### config.mk
export PLATFORM = ihp-sg13g2
export DESIGN_NAME = uart_tx_flat
export DESIGN_NICKNAME = d
export VERILOG_FILES = /design/src/rtl/uart_pkg.sv /design/src/rtl/uart_tx_if.sv /design/src/rtl/uart_baud_gen.sv /design/src/rtl/uart_tx.sv /design/src/flat_wrapper.sv
export SDC_FILE = /design/constraint.sdc
export NUM_CORES = 1
export LEC_CHECK = 0
export ABC_AREA = 1
export BUFFER_PORTS_ARGS = -buffer_cell sg13g2_buf_2
export CORE_UTILIZATION = 50
export CTS_CLUSTER_DIAMETER = 100
export CTS_CLUSTER_SIZE = 5
export DETAILED_ROUTE_END_ITERATION = 10
export PLACE_DENSITY = 0.8
export SLEW_MARGIN = 15
export SYNTH_ARGS = -nofsm -noshare
export SYNTH_HDL_FRONTEND = slang
export SYNTH_SLANG_ARGS = --single-unit
### constraint.sdc
create_clock -name clk -period 1.2 [get_ports clk]
set_input_delay 0.06 -clock clk [delete_from_list [all_inputs] [get_ports clk]]
set_output_delay 0.06 -clock clk [all_outputs]
set_load 0.01 [all_outputs]
### src/rtl/uart_pkg.sv
// -----------------------------------------------------------------------------
// uart_pkg -- shared types and constants for the UART transmitter and receiver.
//   tx_state_e        : transmitter FSM state encoding (logic [2:0])
//   DEFAULT_DIV_RATIO : clocks per bit for 100 MHz / 115.2 kbaud
//   UART_DATA_W       : data bits per frame
//   calc_parity()     : parity bit for a data byte, even (odd=0) or odd (odd=1)
// -----------------------------------------------------------------------------
package uart_pkg;

  localparam int unsigned DEFAULT_DIV_RATIO = 868;
  localparam int unsigned UART_DATA_W       = 8;

  typedef enum logic [2:0] {
    ST_IDLE   = 3'd0,
    ST_START  = 3'd1,
    ST_DATA   = 3'd2,
    ST_PARITY = 3'd3,
    ST_STOP   = 3'd4
  } tx_state_e;

  function automatic logic calc_parity(input logic [UART_DATA_W-1:0] data,
                                       input logic                   odd);
    return odd ? ~^data : ^data;
  endfunction

endpackage

### src/rtl/uart_tx_if.sv
// -----------------------------------------------------------------------------
// uart_tx_if -- byte handshake between a producer core and uart_tx.
//   tx_data  : byte to send, sampled when tx_valid && tx_ready
//   tx_valid : producer has a byte
//   tx_ready : transmitter holding register is empty
// Modports: master = producer, slave = transmitter.
// -----------------------------------------------------------------------------
interface uart_tx_if;
  import uart_pkg::*;

  logic [UART_DATA_W-1:0] tx_data;
  logic                   tx_valid;
  logic                   tx_ready;

  modport master (output tx_data, output tx_valid, input  tx_ready);
  modport slave  (input  tx_data, input  tx_valid, output tx_ready);

endinterface

### src/rtl/uart_baud_gen.sv
// -----------------------------------------------------------------------------
// uart_baud_gen -- bit-period counter.
//   clk  : system clock
//   rst  : asynchronous active-high reset
//   en   : count enable; counter held at zero while low
//   tick : one-cycle pulse when the count reaches div_ratio-1
// The counter runs 0..div_ratio-1 and wraps, so consecutive ticks are exactly
// div_ratio clocks apart with no cumulative drift.
// -----------------------------------------------------------------------------
module uart_baud_gen
  import uart_pkg::*;
#(
  parameter int unsigned div_ratio = DEFAULT_DIV_RATIO
) (
  input  logic clk,
  input  logic rst,
  input  logic en,
  output logic tick
);

  localparam int unsigned    CNT_W = $clog2(div_ratio);
  localparam logic [CNT_W-1:0] LAST = CNT_W'(div_ratio - 1);

  logic [CNT_W-1:0] cnt_q;

  always_ff @(posedge clk or posedge rst) begin
    if (rst) begin
      cnt_q <= '0;
    end else if (!en || (cnt_q == LAST)) begin
      cnt_q <= '0;
    end else begin
      cnt_q <= cnt_q + 1'b1;
    end
  end

  assign tick = en && (cnt_q == LAST);

endmodule

### src/rtl/uart_tx.sv
// -----------------------------------------------------------------------------
// uart_tx -- UART transmitter, 8 data bits LSB first, idle-high line.
//   clk     : system clock
//   rst     : asynchronous active-high reset (aborts any frame in progress)
//   tx      : uart_tx_if.slave byte handshake (tx_data / tx_valid / tx_ready)
//   tx_line : registered serial output, idle 1
//   busy    : high from start bit through the last stop bit
// Parameters: div_ratio (clocks per bit, >= 2), stop_bits (1 or 2),
//             parity_odd (0 even / 1 odd, used only with parity enabled).
// Build option: define UART_TX_PARITY_EN to insert a parity bit after bit 7.
//
// A one-byte holding register in front of the shift register lets the next
// frame start on the clock right after the previous stop bit ends.
// -----------------------------------------------------------------------------
module uart_tx
  import uart_pkg::*;
#(
  parameter int unsigned div_ratio  = DEFAULT_DIV_RATIO,
  parameter int unsigned stop_bits  = 1,
  parameter int unsigned parity_odd = 0
) (
  input  logic       clk,
  input  logic       rst,
  uart_tx_if.slave   tx,
  output logic       tx_line,
  output logic       busy
);

  if (div_ratio < 2 || (stop_bits != 1 && stop_bits != 2) || parity_odd > 1) begin : g_bad_cfg
    $error("uart_tx: illegal parameter combination");
  end

  tx_state_e              state_q;
  logic [UART_DATA_W-1:0] hold_q;
  logic [UART_DATA_W-1:0] shift_q;
  logic                   hold_full_q;
  logic                   ready_q;
  logic                   line_q;
  logic                   busy_q;
  logic [2:0]             bit_cnt_q;
`ifdef UART_TX_PARITY_EN
  logic                   par_q;
`endif

  logic tick;
  logic baud_en;
  logic xfer;
  logic stop_done;
  logic load;
  logic hold_full_d;

  assign baud_en = (state_q != ST_IDLE);

  uart_baud_gen #(.div_ratio(div_ratio)) u_baud (
    .clk  (clk),
    .rst  (rst),
    .en   (baud_en),
    .tick (tick)
  );

  assign xfer      = tx.tx_valid && ready_q;
  // In STOP the bit counter counts stop bits; it is 0 on entry because it
  // wrapped 7->0 leaving DATA.
  assign stop_done = (state_q == ST_STOP) && tick && (bit_cnt_q == 3'(stop_bits - 1));
  assign load      = hold_full_q && ((state_q == ST_IDLE) || stop_done);
  // A transfer coinciding with a load refills the slot the load just emptied.
  assign hold_full_d = xfer || (hold_full_q && !load);

  // Outputs are registered from the current state, so the line lags the FSM
  // by one clock uniformly; frame timing is unaffected.
  always_ff @(posedge clk or posedge rst) begin
    if (rst) begin
      state_q     <= ST_IDLE;
      hold_q      <= '0;
      shift_q     <= '0;
      hold_full_q <= 1'b0;
      ready_q     <= 1'b1;
      line_q      <= 1'b1;
      busy_q      <= 1'b0;
      bit_cnt_q   <= '0;
`ifdef UART_TX_PARITY_EN
      par_q       <= 1'b0;
`endif
    end else begin
      if (xfer) begin
        hold_q <= tx.tx_data;
      end
      hold_full_q <= hold_full_d;
      ready_q     <= !hold_full_d;
      busy_q      <= (state_q != ST_IDLE);

      case (state_q)
        ST_IDLE: begin
          line_q <= 1'b1;
          if (load) begin
            state_q <= ST_START;
          end
        end
        ST_START: begin
          line_q <= 1'b0;
          if (tick) begin
            state_q <= ST_DATA;
          end
        end
        ST_DATA: begin
          line_q <= shift_q[0];
          if (tick) begin
            shift_q   <= shift_q >> 1;
            bit_cnt_q <= bit_cnt_q + 3'd1;
            if (bit_cnt_q == 3'd7) begin
`ifdef UART_TX_PARITY_EN
              state_q <= ST_PARITY;
`else
              state_q <= ST_STOP;
`endif
            end
          end
        end
`ifdef UART_TX_PARITY_EN
        ST_PARITY: begin
          line_q <= par_q;
          if (tick) begin
            state_q <= ST_STOP;
          end
        end
`endif
        ST_STOP: begin
          line_q <= 1'b1;
          if (stop_done) begin
            bit_cnt_q <= '0;
            state_q   <= load ? ST_START : ST_IDLE;
          end else if (tick) begin
            bit_cnt_q <= bit_cnt_q + 3'd1;
          end
        end
        default: begin
          state_q <= ST_IDLE;
          line_q  <= 1'b1;
        end
      endcase

      // Load is only possible in IDLE or at the STOP end, never in DATA,
      // so this cannot collide with the shift above.
      if (load) begin
        shift_q <= hold_q;
`ifdef UART_TX_PARITY_EN
        par_q   <= calc_parity(hold_q, parity_odd != 0);
`endif
      end
    end
  end

  assign tx.tx_ready = ready_q;
  assign tx_line     = line_q;
  assign busy        = busy_q;

endmodule

### src/flat_wrapper.sv
// flat-port wrapper written by rule: the top's interface ports become plain ports
module uart_tx_flat import uart_pkg::*;
#(
  parameter int unsigned div_ratio  = DEFAULT_DIV_RATIO,
  parameter int unsigned stop_bits  = 1,
  parameter int unsigned parity_odd = 0
)
  (clk, rst, tx_line, busy, tx_tx_data, tx_tx_valid, tx_tx_ready);
  uart_tx_if tx_i ();
  input  logic clk;
  input  logic rst;
  output logic tx_line;
  output logic busy;
  input wire logic [$bits(tx_i.tx_data)-1:0] tx_tx_data;
  input wire logic [$bits(tx_i.tx_valid)-1:0] tx_tx_valid;
  output wire logic [$bits(tx_i.tx_ready)-1:0] tx_tx_ready;
  assign tx_i.tx_data = tx_tx_data;
  assign tx_i.tx_valid = tx_tx_valid;
  assign tx_tx_ready = tx_i.tx_ready;
  uart_tx #(.div_ratio(div_ratio), .stop_bits(stop_bits), .parity_odd(parity_odd)) u_core (.clk(clk), .rst(rst), .tx(tx_i), .tx_line(tx_line), .busy(busy));
endmodule
==> results of run 1 <==
## per-layer routing
metal | up-vias | global-route usage (%)
Metal3 | 27 | 9.065
Metal5 | - | 0
Metal4 | 2 | 0
Metal2 | 549 | 13.71
Metal1 | 682 | -
## power breakdown
part / internal, uW / switching, uW
registers: 1710 / 33.1
clock network: 284 / 274
logic: 62.3 / 41.8
## logic make-up after synthesis
group,synth area share [%]
simple gates,27.32
flops,58.49
buf+inv,4.694
compound gates,4.805
mux,4.212
xor+xnor,0.4814
## final cells by class
class / count / area share [%]
Clock buffer: 9 / 3.789
Clock inverter: 4 / 0.6316
Inverter: 22 / 3.895
Multi-Input combinational cell: 115 / 32.42
Sequential cell: 36 / 51.16
Timing Repair Buffer: 31 / 8.105
## flip-flops by register name, summed over array words and instances, names as in the netlist
| name | cells |
|---|---|
| u_core.state_q | 3 |
| u_core.bit_cnt_q | 3 |
| u_core.tx_line | 1 |
| u_core.hold_q | 8 |
| u_core.busy | 1 |
| u_core.u_baud.cnt_q | 10 |
| u_core.tx.tx_ready | 1 |
| u_core.shift_q | 8 |
| u_core.hold_full_q | 1 |
## synthesized netlist by cell type (all sizes together)
library cell / count
xor2: 1
nor2: 25
nor3: 16
o21ai: 2
dfrbpq: 36
nand2b: 1
mux2: 7
inv: 22
a22oi: 7
nand2: 38
buf: 1
a21oi: 5
nor2b: 4
nand3: 8
nand3b: 1
## worst max-delay path: stages (launching register included)
cell	delay, ns
dfrbpq_1	0.21
nor2_2	0.09
nand2_2	0.08
inv_2	0.04
nand3_1	0.09
nor3_2	0.20
buf_2	0.15
a22oi_1	0.09
nand2_1	0.04
## through the flow
step | total power [uW] | instances
finish | 2409 | 217
detailed placement | 1870 | 197
global placement | 1862 | 197
CTS | 2426 | 210
floorplan | 1822 | 174
global route | 2499 | 217
## worst paths after layout
| check | from | end | slack [ns] | cells past startpoint |
|---|---|---|---|---|
| setup / recovery | u_core.u_baud.cnt_q[3] | u_core.shift_q[4] | 0.09 | 8 |
| hold / removal | tx_tx_data[4] | u_core.hold_q[4] | 0.03 | 2 |
| setup reg to reg | u_core.u_baud.cnt_q[3] | u_core.shift_q[4] | 0.09 | 8 |
| hold reg to reg | u_core.shift_q[0] | u_core.tx_line | 0.29 | 1 |
| max in group asynchronous | rst | u_core.state_q[2] | 0.74 | 4 |
| min in group asynchronous | rst | u_core.hold_q[5] | 0.17 | 2 |
## what timing repair did
action                                  CTS  global route
setup buffers                             0             6
gates resized for setup                   0             3
endpoints found under the setup margin    0             4
endpoints found under the hold margin     0             1
hold buffers                              0             1
==> metrics.csv, run 1 <==
stage,metric,value,unit
floorplanning,core area,5842,um^2
power_and_ir_drop,PwrDens,698.8,nW/um^2
yosys,synth warn,1,
yosys,Synth Instances,174,
placed_design,I/O Buffers,13,
timing,fmax,900.4,MHz
timing,relative slew slack,91.06,%
finish,ANT cells,0,
timing,Finish-stage setup viols,0,
grt,gr ovfl total,0,
critical_path,WS Path Type,reg -> reg,
timing,Max Slew Vio Count,0,
placed_design,Placement Cell Area,3226,um^2
finish,final net count,226,
floorplanning,full die area,12690,um^2
grt,vias in the first global route,1324,
yosys,Yosys top cell by area,dfrbpq_1,
grt,largest net degree at the start of global routing,9,
yosys,syn nets,185,
finish,post-route cell area,3447,um^2
grt,gr usage total,5.556,%
floorplanning,Placement Rows,20,
routing,vias per cell,5.806,
routing,Top Metal Used,Metal5,
critical_path,crit path DAT,1.22,ns
timing,fin crit share,92.55,%
floorplanning,DIE WIDTH,112.7,um
timing,Setup TNS Final,0,ns
routing,wl on Metal2,2305,um
timing,max-fanout violation count,0,
grt,global-route wire length before repair,7473,um
floorplanning,Initial Util,51.61,%
timing,fin crit period,1.111,ns
yosys,"Cell Area, Synth",3016,um^2
critical_path,CP Max Fanout,5,
finish,register area,1764,um^2
grt,initial antenna violation count,0,
cts,"Clk Latency, worst-skew pair",0.22,ns
finish,area of the multi-input gates,1118,um^2
timing,"Hold Vio Cnt, Final",0,
yosys,Syn Area/Cell,17.33,um^2
yosys,synth top area cells,"dfrbpq_1 (58%), nand2_1 (7.9%), nor2_1 (4.8%)",
cts,CTS root buffer,buf_4,
finish,"most common cell after layout, fill and taps aside",dfrbpq_1,
yosys,"FF+latch count, synth",36,
routing,Metal4 wire length,131,um
placed_design,pre-CTS setup slack,0.1069,ns
placed_design,detailed placer's ending HPWL,3374,um
cts,clock slew at reported path FFs,0.04,ns
routing,per-cell routed wire length,20.53,um
timing,PnR worst setup slack,0.08941,ns
critical_path,CP endpoint kind,flip-flop,
cts,CTS buffer count,9,
routing,DRT iter0 DRCs,57,
cts,Max clock buf depth,2,
cts,H-tree depth,3,
yosys,"Seq/Total Area, Yosys",58.49,%
cts,CTS tree,done,
yosys,top cell type's share of synthesized area,58.49,%
routing,wire length on Metal3,1994,um
power_and_ir_drop,Leak,0.1660,uW
critical_path,Worst EP required,1.31,ns
routing,Antenna Nets Post-Route,0,
finish,"commonest non-fill, non-tap cells in the layout","dfrbpq_1 (36), nand2_1 (31), inv_1 (20), nor2_1 (20), buf_2 (16)",
routing,TritonRoute pass-1 iters,4,
power_and_ir_drop,Max rail drop VDD,0.01017,V
timing,Worst-Margin Slew,0.2242,ns
floorplanning,I/O pin count,14,
timing,clk_skew,0.003692,ns
floorplanning,TAP cells,0,
timing,Hold WS,0.02853,ns
yosys,Yosys cell types,22,
routing,Detailed Route WL,4455,um
finish,share of layout cells above drive strength 1,24.88,%
cts,CTS sink count,36,
floorplanning,Die Ht,112.7,um
job,max_cap viols,0,
routing,DR DRC count,0,
routing,Vias,1260,
outcome,status,finished clean,
placed_design,GP Congestion,0.4693,
finish,final core occ,59.01,%
worst_hold_path,worst hold path class,in -> reg,
critical_path,crit path launch type,flip-flop,
finish,Layout area overhead,14.32,%
finish,number of fill cells in the layout,317,
Power figures use the tool's default switching activity.
==> inputs of run 2 (changes only) <==
--- a/config.mk
+++ b/config.mk
@@ -5,7 +5,7 @@
 export SDC_FILE = /design/constraint.sdc
 export NUM_CORES = 1
 export LEC_CHECK = 0
-export ABC_AREA = 1
+export ABC_AREA = 0
 export BUFFER_PORTS_ARGS = -buffer_cell sg13g2_buf_2
 export CORE_UTILIZATION = 50
 export CTS_CLUSTER_DIAMETER = 100
==> metrics.csv, run 2 <==
stage,metric,value,unit,change
placed_design,I/O Buffers,13,,unchanged
floorplanning,I/O pin count,14,,unchanged
timing,Worst-Margin Slew,0.2243,ns,+0.0001223 ns
timing,"Hold Vio Cnt, Final",0,,unchanged
cts,Max clock buf depth,2,,unchanged
finish,Layout area overhead,16.02,%,
routing,TritonRoute pass-1 iters,4,,unchanged
floorplanning,core area,5915,um^2,+1.2%
routing,Vias,1332,,+5.7%
critical_path,crit path DAT,1.26,ns,+0.04 ns
cts,CTS sink count,36,,unchanged
power_and_ir_drop,Max rail drop VDD,0.005990,V,-41%
finish,Biggest register,u_core.u_baud.cnt_q,,
yosys,Synth Instances,168,,-3.4%
floorplanning,full die area,12940,um^2,+2.0%
critical_path,crit path launch type,flip-flop,,
yosys,syn nets,179,,-3.2%
floorplanning,DIE WIDTH,113.8,um,+0.99%
yosys,compound-cell area share of the yosys netlist,6.951,%,+2.1 points
timing,RSZ-0062 raised after global routing,true,,
critical_path,CP endpoint kind,flip-flop,,
critical_path,Worst Path Buf+Inv,2,,unchanged
critical_path,CP Cell Sequence,nand2b_1 > or4_1 > o21ai_1 > buf_4 > buf_8 > a22oi_1 > o21ai_1,,
yosys,ys flop type,dfrbpq_1,,
grt,global-route wire length before repair,8071,um,+8.0%
outcome,status,finished clean,,
yosys,"Seq/Total Area, Yosys",56.85,%,-1.6 points
cts,H-tree depth,3,,unchanged
critical_path,Worst EP required,1.28,ns,-0.03 ns
yosys,synth top area cells,"dfrbpq_1 (57%), mux2_1 (4.7%), nand2_1 (4.0%)",,
finish,number of flip-flops in the largest register,10,,unchanged
grt,initial antenna violation count,0,,unchanged
placed_design,detailed placer's ending HPWL,3557,um,+5.4%
cts,CTS root buffer,buf_4,,
routing,per-cell routed wire length,22.32,um,+8.7%
worst_hold_path,Hold EP,u_core.hold_q[3],,
floorplanning,Initial Util,52.45,%,+0.84 points
timing,Max Slew Vio Count,0,,unchanged
yosys,post-synthesis mux area share,5.322,%,+1.1 points
critical_path,Top delay family on crit path,simple AND/OR/NAND/NOR gates,,
timing,Setup TNS Final,0,ns,unchanged
floorplanning,Placement Rows,20,,unchanged
yosys,top cell type's share of synthesized area,56.85,%,-1.6 points
power_and_ir_drop,overall power,3558,uW,+48%
finish,number of fill cells in the layout,317,,unchanged
grt,largest net degree at the start of global routing,9,,unchanged
critical_path,Crit-path slowest cell,or4_1,,
yosys,Yosys top cell by area,dfrbpq_1,,
placed_design,cell count after placement,197,,unchanged
finish,top flop regs,"u_core.u_baud.cnt_q x10, u_core.hold_q x8, u_core.shift_q x8",,
critical_path,max incr delay on CP,0.22,ns,about the same
yosys,simple-gate share of the synthesized area,21.11,%,-6.2 points
grt,vias in the first global route,1317,,-0.53%
timing,Finish-stage setup viols,0,,unchanged
floorplanning,TAP cells,0,,unchanged
finish,ANT cells,0,,unchanged
routing,Detailed Route WL,4978,um,+12%
critical_path,Reg2Reg Depth,7,,-1
cts,"Clk Latency, worst-skew pair",0.23,ns,about the same
cts,CTS tree,done,,
placed_design,GP Congestion,0.4923,,+4.9%
timing,max-fanout violation count,0,,unchanged
floorplanning,Die Ht,113.8,um,+0.99%
routing,Antenna Nets Post-Route,0,,unchanged
worst_hold_path,Hold Crit Start,tx_tx_data[3],,
routing,DRT iter0 DRCs,105,,+84%
finish,share of layout cells above drive strength 1,17.04,%,-7.8 points
cts,clock slew at reported path FFs,0.04,ns,about the same
cts,CTS buffer count,9,,unchanged
timing,fin crit period,1.177,ns,+0.06600 ns
timing,fmax,849.9,MHz,-5.6%
yosys,synth warn,1,,unchanged
yosys,area share of xor/xnor cells in the synthesized design,5.147,%,+4.7 points
critical_path,CP Max Fanout,8,,+3
timing,fin crit share,98.05,%,+5.5 points
routing,vias per cell,5.973,,+2.9%
routing,DR DRC count,0,,unchanged
yosys,Syn Area/Cell,18.47,um^2,+6.6%
yosys,main combinational cell family by area after synthesis,simple AND/OR/NAND/NOR gates,,
yosys,top-count cell post-synth,dfrbpq_1,,
finish,final net count,232,,+2.7%
timing,relative slew slack,91.05,%,about the same
critical_path,Reg-to-Reg Start,u_core.state_q[1],,
yosys,"FF+latch count, synth",36,,unchanged
critical_path,WS Path Type,reg -> reg,,
worst_hold_path,worst hold path class,in -> reg,,
timing,clk_skew,0.006064,ns,+0.002373 ns
power_and_ir_drop,PwrDens,988.4,nW/um^2,+41%
grt,gr ovfl total,0,,unchanged
finish,final core occ,60.86,%,+1.9 points
worst_hold_path,hold depth,2,,unchanged
finish,"commonest non-fill, non-tap cells in the layout","buf_1 (32), dfrbpq_1 (31), nand2_1 (17)",,
critical_path,Reg2Reg Setup Slack,0.02,ns,-0.07 ns
yosys,Yosys cell types,29,,+32%
yosys,commonest cells in the netlist,"dfrbpq_1 (36), nand2_1 (17), nor2_1 (15)",,
job,max_cap viols,0,,unchanged
critical_path,cell mode on critical path,o21ai_1,,
grt,gr usage total,5.822,%,+0.27 points
finish,final std cells w/o fill,223,,+2.8%
yosys,"Cell Area, Synth",3103,um^2,+2.9%
critical_path,r2r endpoint,u_core.shift_q[1],,
power_and_ir_drop,Leak,0.1615,uW,-2.7%
finish,"most common cell after layout, fill and taps aside",buf_1,,
run 2: cell count changes in the layout (fill, tap and decap cells not counted), moves of 6 or more:
cell	previous run	this run
buf_1	13	32
nand2_1	31	17
and2_1	0	10
inv_1	20	13
nor3_1	10	2
xor2_1	1	7
nand2_2	7	0
o21ai_1	2	11
run 2: worst max path at each step:
| stage | startpoint | cells after the start | slack (ns) | end |
|---|---|---|---|---|
| 3_5_place_dp | u_core.u_baud.cnt_q[3] | 7 | -0.04 | u_core.shift_q[1] |
| 3_3_place_gp | u_core.u_baud.cnt_q[3] | 7 | 0.06 | u_core.shift_q[2] |
| 5_1_grt | u_core.state_q[1] | 7 | -0.06 | u_core.shift_q[6] |
| 2_1_floorplan | u_core.bit_cnt_q[0] | 7 | 0.09 | u_core.state_q[0] |
| 4_1_cts | u_core.u_baud.cnt_q[2] | 7 | 0.006 | u_core.shift_q[1] |
| 6_report | u_core.state_q[1] | 7 | 0.02 | u_core.shift_q[1] |
run 2: cell type report:
type	count	area (um^2)	share of cell area [%]
Clock inverter	4	21.77	0.6048
Multi-Input combinational cell	116	1219	33.87
Inverter	9	48.99	1.361
Timing Repair Buffer	49	406.4	11.29
Sequential cell	36	1773	49.24
Clock buffer	9	130.6	3.629
run 2: cells by family (layout without fill, tap and decap cells):
| family | count (synthesis) | after routing |
|---|---|---|
| AOI/OAI and AO/OA | 22 | 22 |
| and+or+nand+nor | 74 | 74 |
| DFF | 36 | 36 |
| muxes | 9 | 9 |
| xor gates and xnor gates | 11 | 11 |
| buffers and inverters | 16 | 71 |
run 2: metal layers:
metal	vias up	GRT usage [%]	wire, um
Metal1	710	-	-
Metal3	41	8.650	2073
Metal2	581	15.34	2714
Metal5	-	0	0
Metal4	0	0.1125	190
run 2: worst register-to-register path, stage by stage (launching register included):
cell	delay [ns]
dfrbpq_2	0.21
nand2b_1	0.12
or4_1	0.22
o21ai_1	0.14
buf_4	0.16
buf_8	0.08
a22oi_1	0.05
o21ai_1	0.06
run 2: stage by stage:
stage               instance area [um^2]  setup WS, ns  hold slack, ns
CTS                                 3449      0.006158         0.01679
detailed placement                  3295      -0.03535          0.2497
floorplan                           3103       0.09415          0.1892
finish                              3600       0.02341         0.02485
global route                        3600      -0.05912        0.002067
global placement                    3295       0.06462          0.2495
run 2: timing repair:
item,CTS,global route
setup buffers,0,13
endpoints found under the hold margin,0,0
hold buffers,0,0
endpoints found under the setup margin,2,17
pin swaps,0,7
gates resized for setup,1,12
run 2: where the power goes:
part	internal (uW)	switching (uW)
sequential	2170	158
clock	284	284
combinational	360	305
total	2810	747
==> inputs of run 3 (changes only) <==
--- a/config.mk
+++ b/config.mk
@@ -6,12 +6,12 @@
 export NUM_CORES = 1
 export LEC_CHECK = 0
 export ABC_AREA = 0
-export BUFFER_PORTS_ARGS = -buffer_cell sg13g2_buf_2
 export CORE_UTILIZATION = 50
 export CTS_CLUSTER_DIAMETER = 100
 export CTS_CLUSTER_SIZE = 5
 export DETAILED_ROUTE_END_ITERATION = 10
-export PLACE_DENSITY = 0.8
+export DONT_BUFFER_PORTS = 1
+export PLACE_DENSITY = 0.77
 export SLEW_MARGIN = 15
 export SYNTH_ARGS = -nofsm -noshare
 export SYNTH_HDL_FRONTEND = slang
==> metrics.csv, run 3 (synthesized netlist as in run 2, its figures left out) <==
stage,metric,value,unit,change
outcome,status,finished clean,,
placed_design,pre-CTS setup slack,0.01298,ns,+0.04833 ns
floorplanning,DIE WIDTH,113.8,um,unchanged
critical_path,Reg2Reg Depth,7,,unchanged
critical_path,Top delay family on crit path,simple AND/OR/NAND/NOR gates,,
critical_path,CP Cell Sequence,or2_1 > or4_1 > o21ai_1 > buf_4 > buf_1 > a22oi_1 > o21ai_1,,
critical_path,Crit-path slowest cell,or4_1,,
finish,ANT cells,0,,unchanged
finish,number of flip-flops in the largest register,10,,unchanged
power_and_ir_drop,PwrDens,987.2,nW/um^2,-0.13%
cts,Max clock buf depth,2,,unchanged
placed_design,Placement Cell Area,3175,um^2,-3.6%
timing,fin crit period,1.179,ns,+0.001972 ns
timing,Max Slew Vio Count,0,,unchanged
placed_design,detailed placer's ending HPWL,3723,um,+4.7%
grt,Metal4 Use GR,0.2251,%,+0.11 points
grt,global-route wire length before repair,8222,um,+1.9%
critical_path,Reg2Reg Setup Slack,0.02,ns,about the same
timing,clk_skew,0.004490,ns,-0.001574 ns
grt,grt Metal2 use,15.94,%,+0.60 points
routing,Vias,1324,,-0.60%
timing,relative slew slack,90.25,%,-0.80 points
routing,TritonRoute pass-1 iters,4,,unchanged
critical_path,Worst Path Buf+Inv,2,,unchanged
critical_path,CP Max Fanout,8,,unchanged
floorplanning,Placement Rows,20,,unchanged
power_and_ir_drop,Max rail drop VDD,0.008518,V,+42%
cts,CTS sink count,36,,unchanged
finish,"commonest non-fill, non-tap cells in the layout","dfrbpq_1 (35), buf_1 (26), nor2_1 (15), nand2_1 (15), inv_1 (13)",,
routing,vias per cell,6.305,,+5.6%
cts,CTS buffer count,9,,unchanged
routing,Detailed Route WL,5138,um,+3.2%
grt,gr ovfl total,0,,unchanged
finish,share of layout cells above drive strength 1,11.43,%,-5.6 points
cts,CTS tree,done,,
routing,DR DRC count,0,,unchanged
timing,fmax,848.5,MHz,-0.17%
cts,clock slew at reported path FFs,0.04,ns,about the same
cts,H-tree depth,3,,unchanged
critical_path,Worst EP required,1.30,ns,+0.02 ns
critical_path,cell mode on critical path,o21ai_1,,
grt,largest net degree at the start of global routing,9,,unchanged
floorplanning,full die area,12940,um^2,unchanged
routing,per-cell routed wire length,24.47,um,+9.6%
critical_path,max incr delay on CP,0.21,ns,about the same
floorplanning,Initial Util,52.45,%,unchanged
grt,GR Util Metal3,8.421,%,-0.23 points
timing,fin crit share,98.21,%,+0.16 points
placed_design,GP Congestion,0.4853,,-1.4%
cts,CTS root buffer,buf_4,,
critical_path,crit path DAT,1.28,ns,+0.02 ns
job,max_cap viols,0,,unchanged
routing,Antenna Nets Post-Route,0,,unchanged
critical_path,WS Path Type,reg -> reg,,
timing,"Hold Vio Cnt, Final",0,,unchanged
critical_path,CP endpoint kind,flip-flop,,
worst_hold_path,worst hold path class,in -> reg,,
finish,Layout area overhead,15.03,%,
finish,Biggest register,u_core.u_baud.cnt_q,,
cts,"Clk Latency, worst-skew pair",0.23,ns,about the same
grt,vias in the first global route,1307,,-0.76%
finish,post-route cell area,3569,um^2,-0.86%
power_and_ir_drop,Leak,0.1687,uW,+4.5%
timing,max-fanout violation count,0,,unchanged
floorplanning,Die Ht,113.8,um,unchanged
timing,Hold WS,0.06082,ns,+0.03597 ns
critical_path,Crit path depth,7,,unchanged
timing,Finish-stage setup viols,0,,unchanged
finish,final net count,219,,-5.6%
grt,gr usage total,5.911,%,+0.090 points
critical_path,crit path launch type,flip-flop,,
floorplanning,I/O pin count,14,,unchanged
timing,Worst-Margin Slew,0.2444,ns,+0.02016 ns
finish,top flop regs,"u_core.u_baud.cnt_q x10, u_core.hold_q x8, u_core.shift_q x8",,
floorplanning,core area,5915,um^2,unchanged
placed_design,I/O Buffers,0,,-13
timing,PnR worst setup slack,0.02144,ns,-0.001972 ns
finish,"most common cell after layout, fill and taps aside",dfrbpq_1,,
grt,busiest grt layer,Metal2,,
floorplanning,TAP cells,0,,unchanged
routing,DRT iter0 DRCs,95,,-9.5%
grt,initial antenna violation count,0,,unchanged
worst_hold_path,hold depth,2,,unchanged
[run 3: cell count changes in the layout (fill, tap and decap cells not counted), sizes merged]
cell         before  now
dlygate4sd3       0    8
buf              58   37
[run 3: worst register-to-register path, stage by stage, from the launching register on]
cell and delay [ns]:
dfrbpq_1 0.20, or2_1 0.14, or4_1 0.21, o21ai_1 0.15, buf_4 0.16, buf_1 0.09
a22oi_1 0.06, o21ai_1 0.05
[run 3: path summary, 6_finish.rpt]
kind,startpoint,to
setup / recovery,u_core.u_baud.cnt_q[3],u_core.shift_q[6]
max in group asynchronous,rst,u_core.shift_q[2]
min in group asynchronous,rst,u_core.u_baud.cnt_q[6]
hold / removal,tx_tx_valid,u_core.hold_q[7]
setup reg to reg,u_core.u_baud.cnt_q[3],u_core.shift_q[6]
hold reg to reg,u_core.shift_q[0],u_core.shift_q[0]
[run 3: metrics by stage]
step	utilization (%)	total power (uW)	setup TNS (ns)	cells
floorplan	-	2786	0	168
global placement	53.68	2864	0	184
detailed placement	53.68	2909	0	184
CTS	58.50	3480	0	205
global route	60.34	3693	-0.1380	210
finish	60.34	3523	0	210
[run 3: timing repair]
action | 4_1_cts | 5_1_grt
pin swaps | 0 | 5
endpoints found under the setup margin | 2 | 19
setup buffers | 0 | 5
hold buffers | 8 | 0
hold endpoints to repair | 8 | 0
resized for setup | 1 | 11
[run 3: where the power goes]
| part | internal (uW) | total [uW] | switching (uW) |
|---|---|---|---|
| logic | 339 | 636 | 297 |
| registers | 2150 | 2320 | 168 |
| clock network | 284 | 564 | 280 |
| total | 2780 | 3520 | 745 |
[run 3: cell type report]
class / count / area (um^2)
fill: 295 / 2346
sequential: 36 / 1765
multi-input combinational: 116 / 1245
timing repair buffer: 36 / 357.4
clock buffer: 9 / 130.6
inverter: 9 / 48.99
clock inverter: 4 / 21.77
[run 3: metal layers]
layer   wire length (um)  vias to the layer above
Metal1                 -                      677
Metal2              2861                      610
Metal3              2071                       37
Metal4               206                        0
Metal5                 0                        -
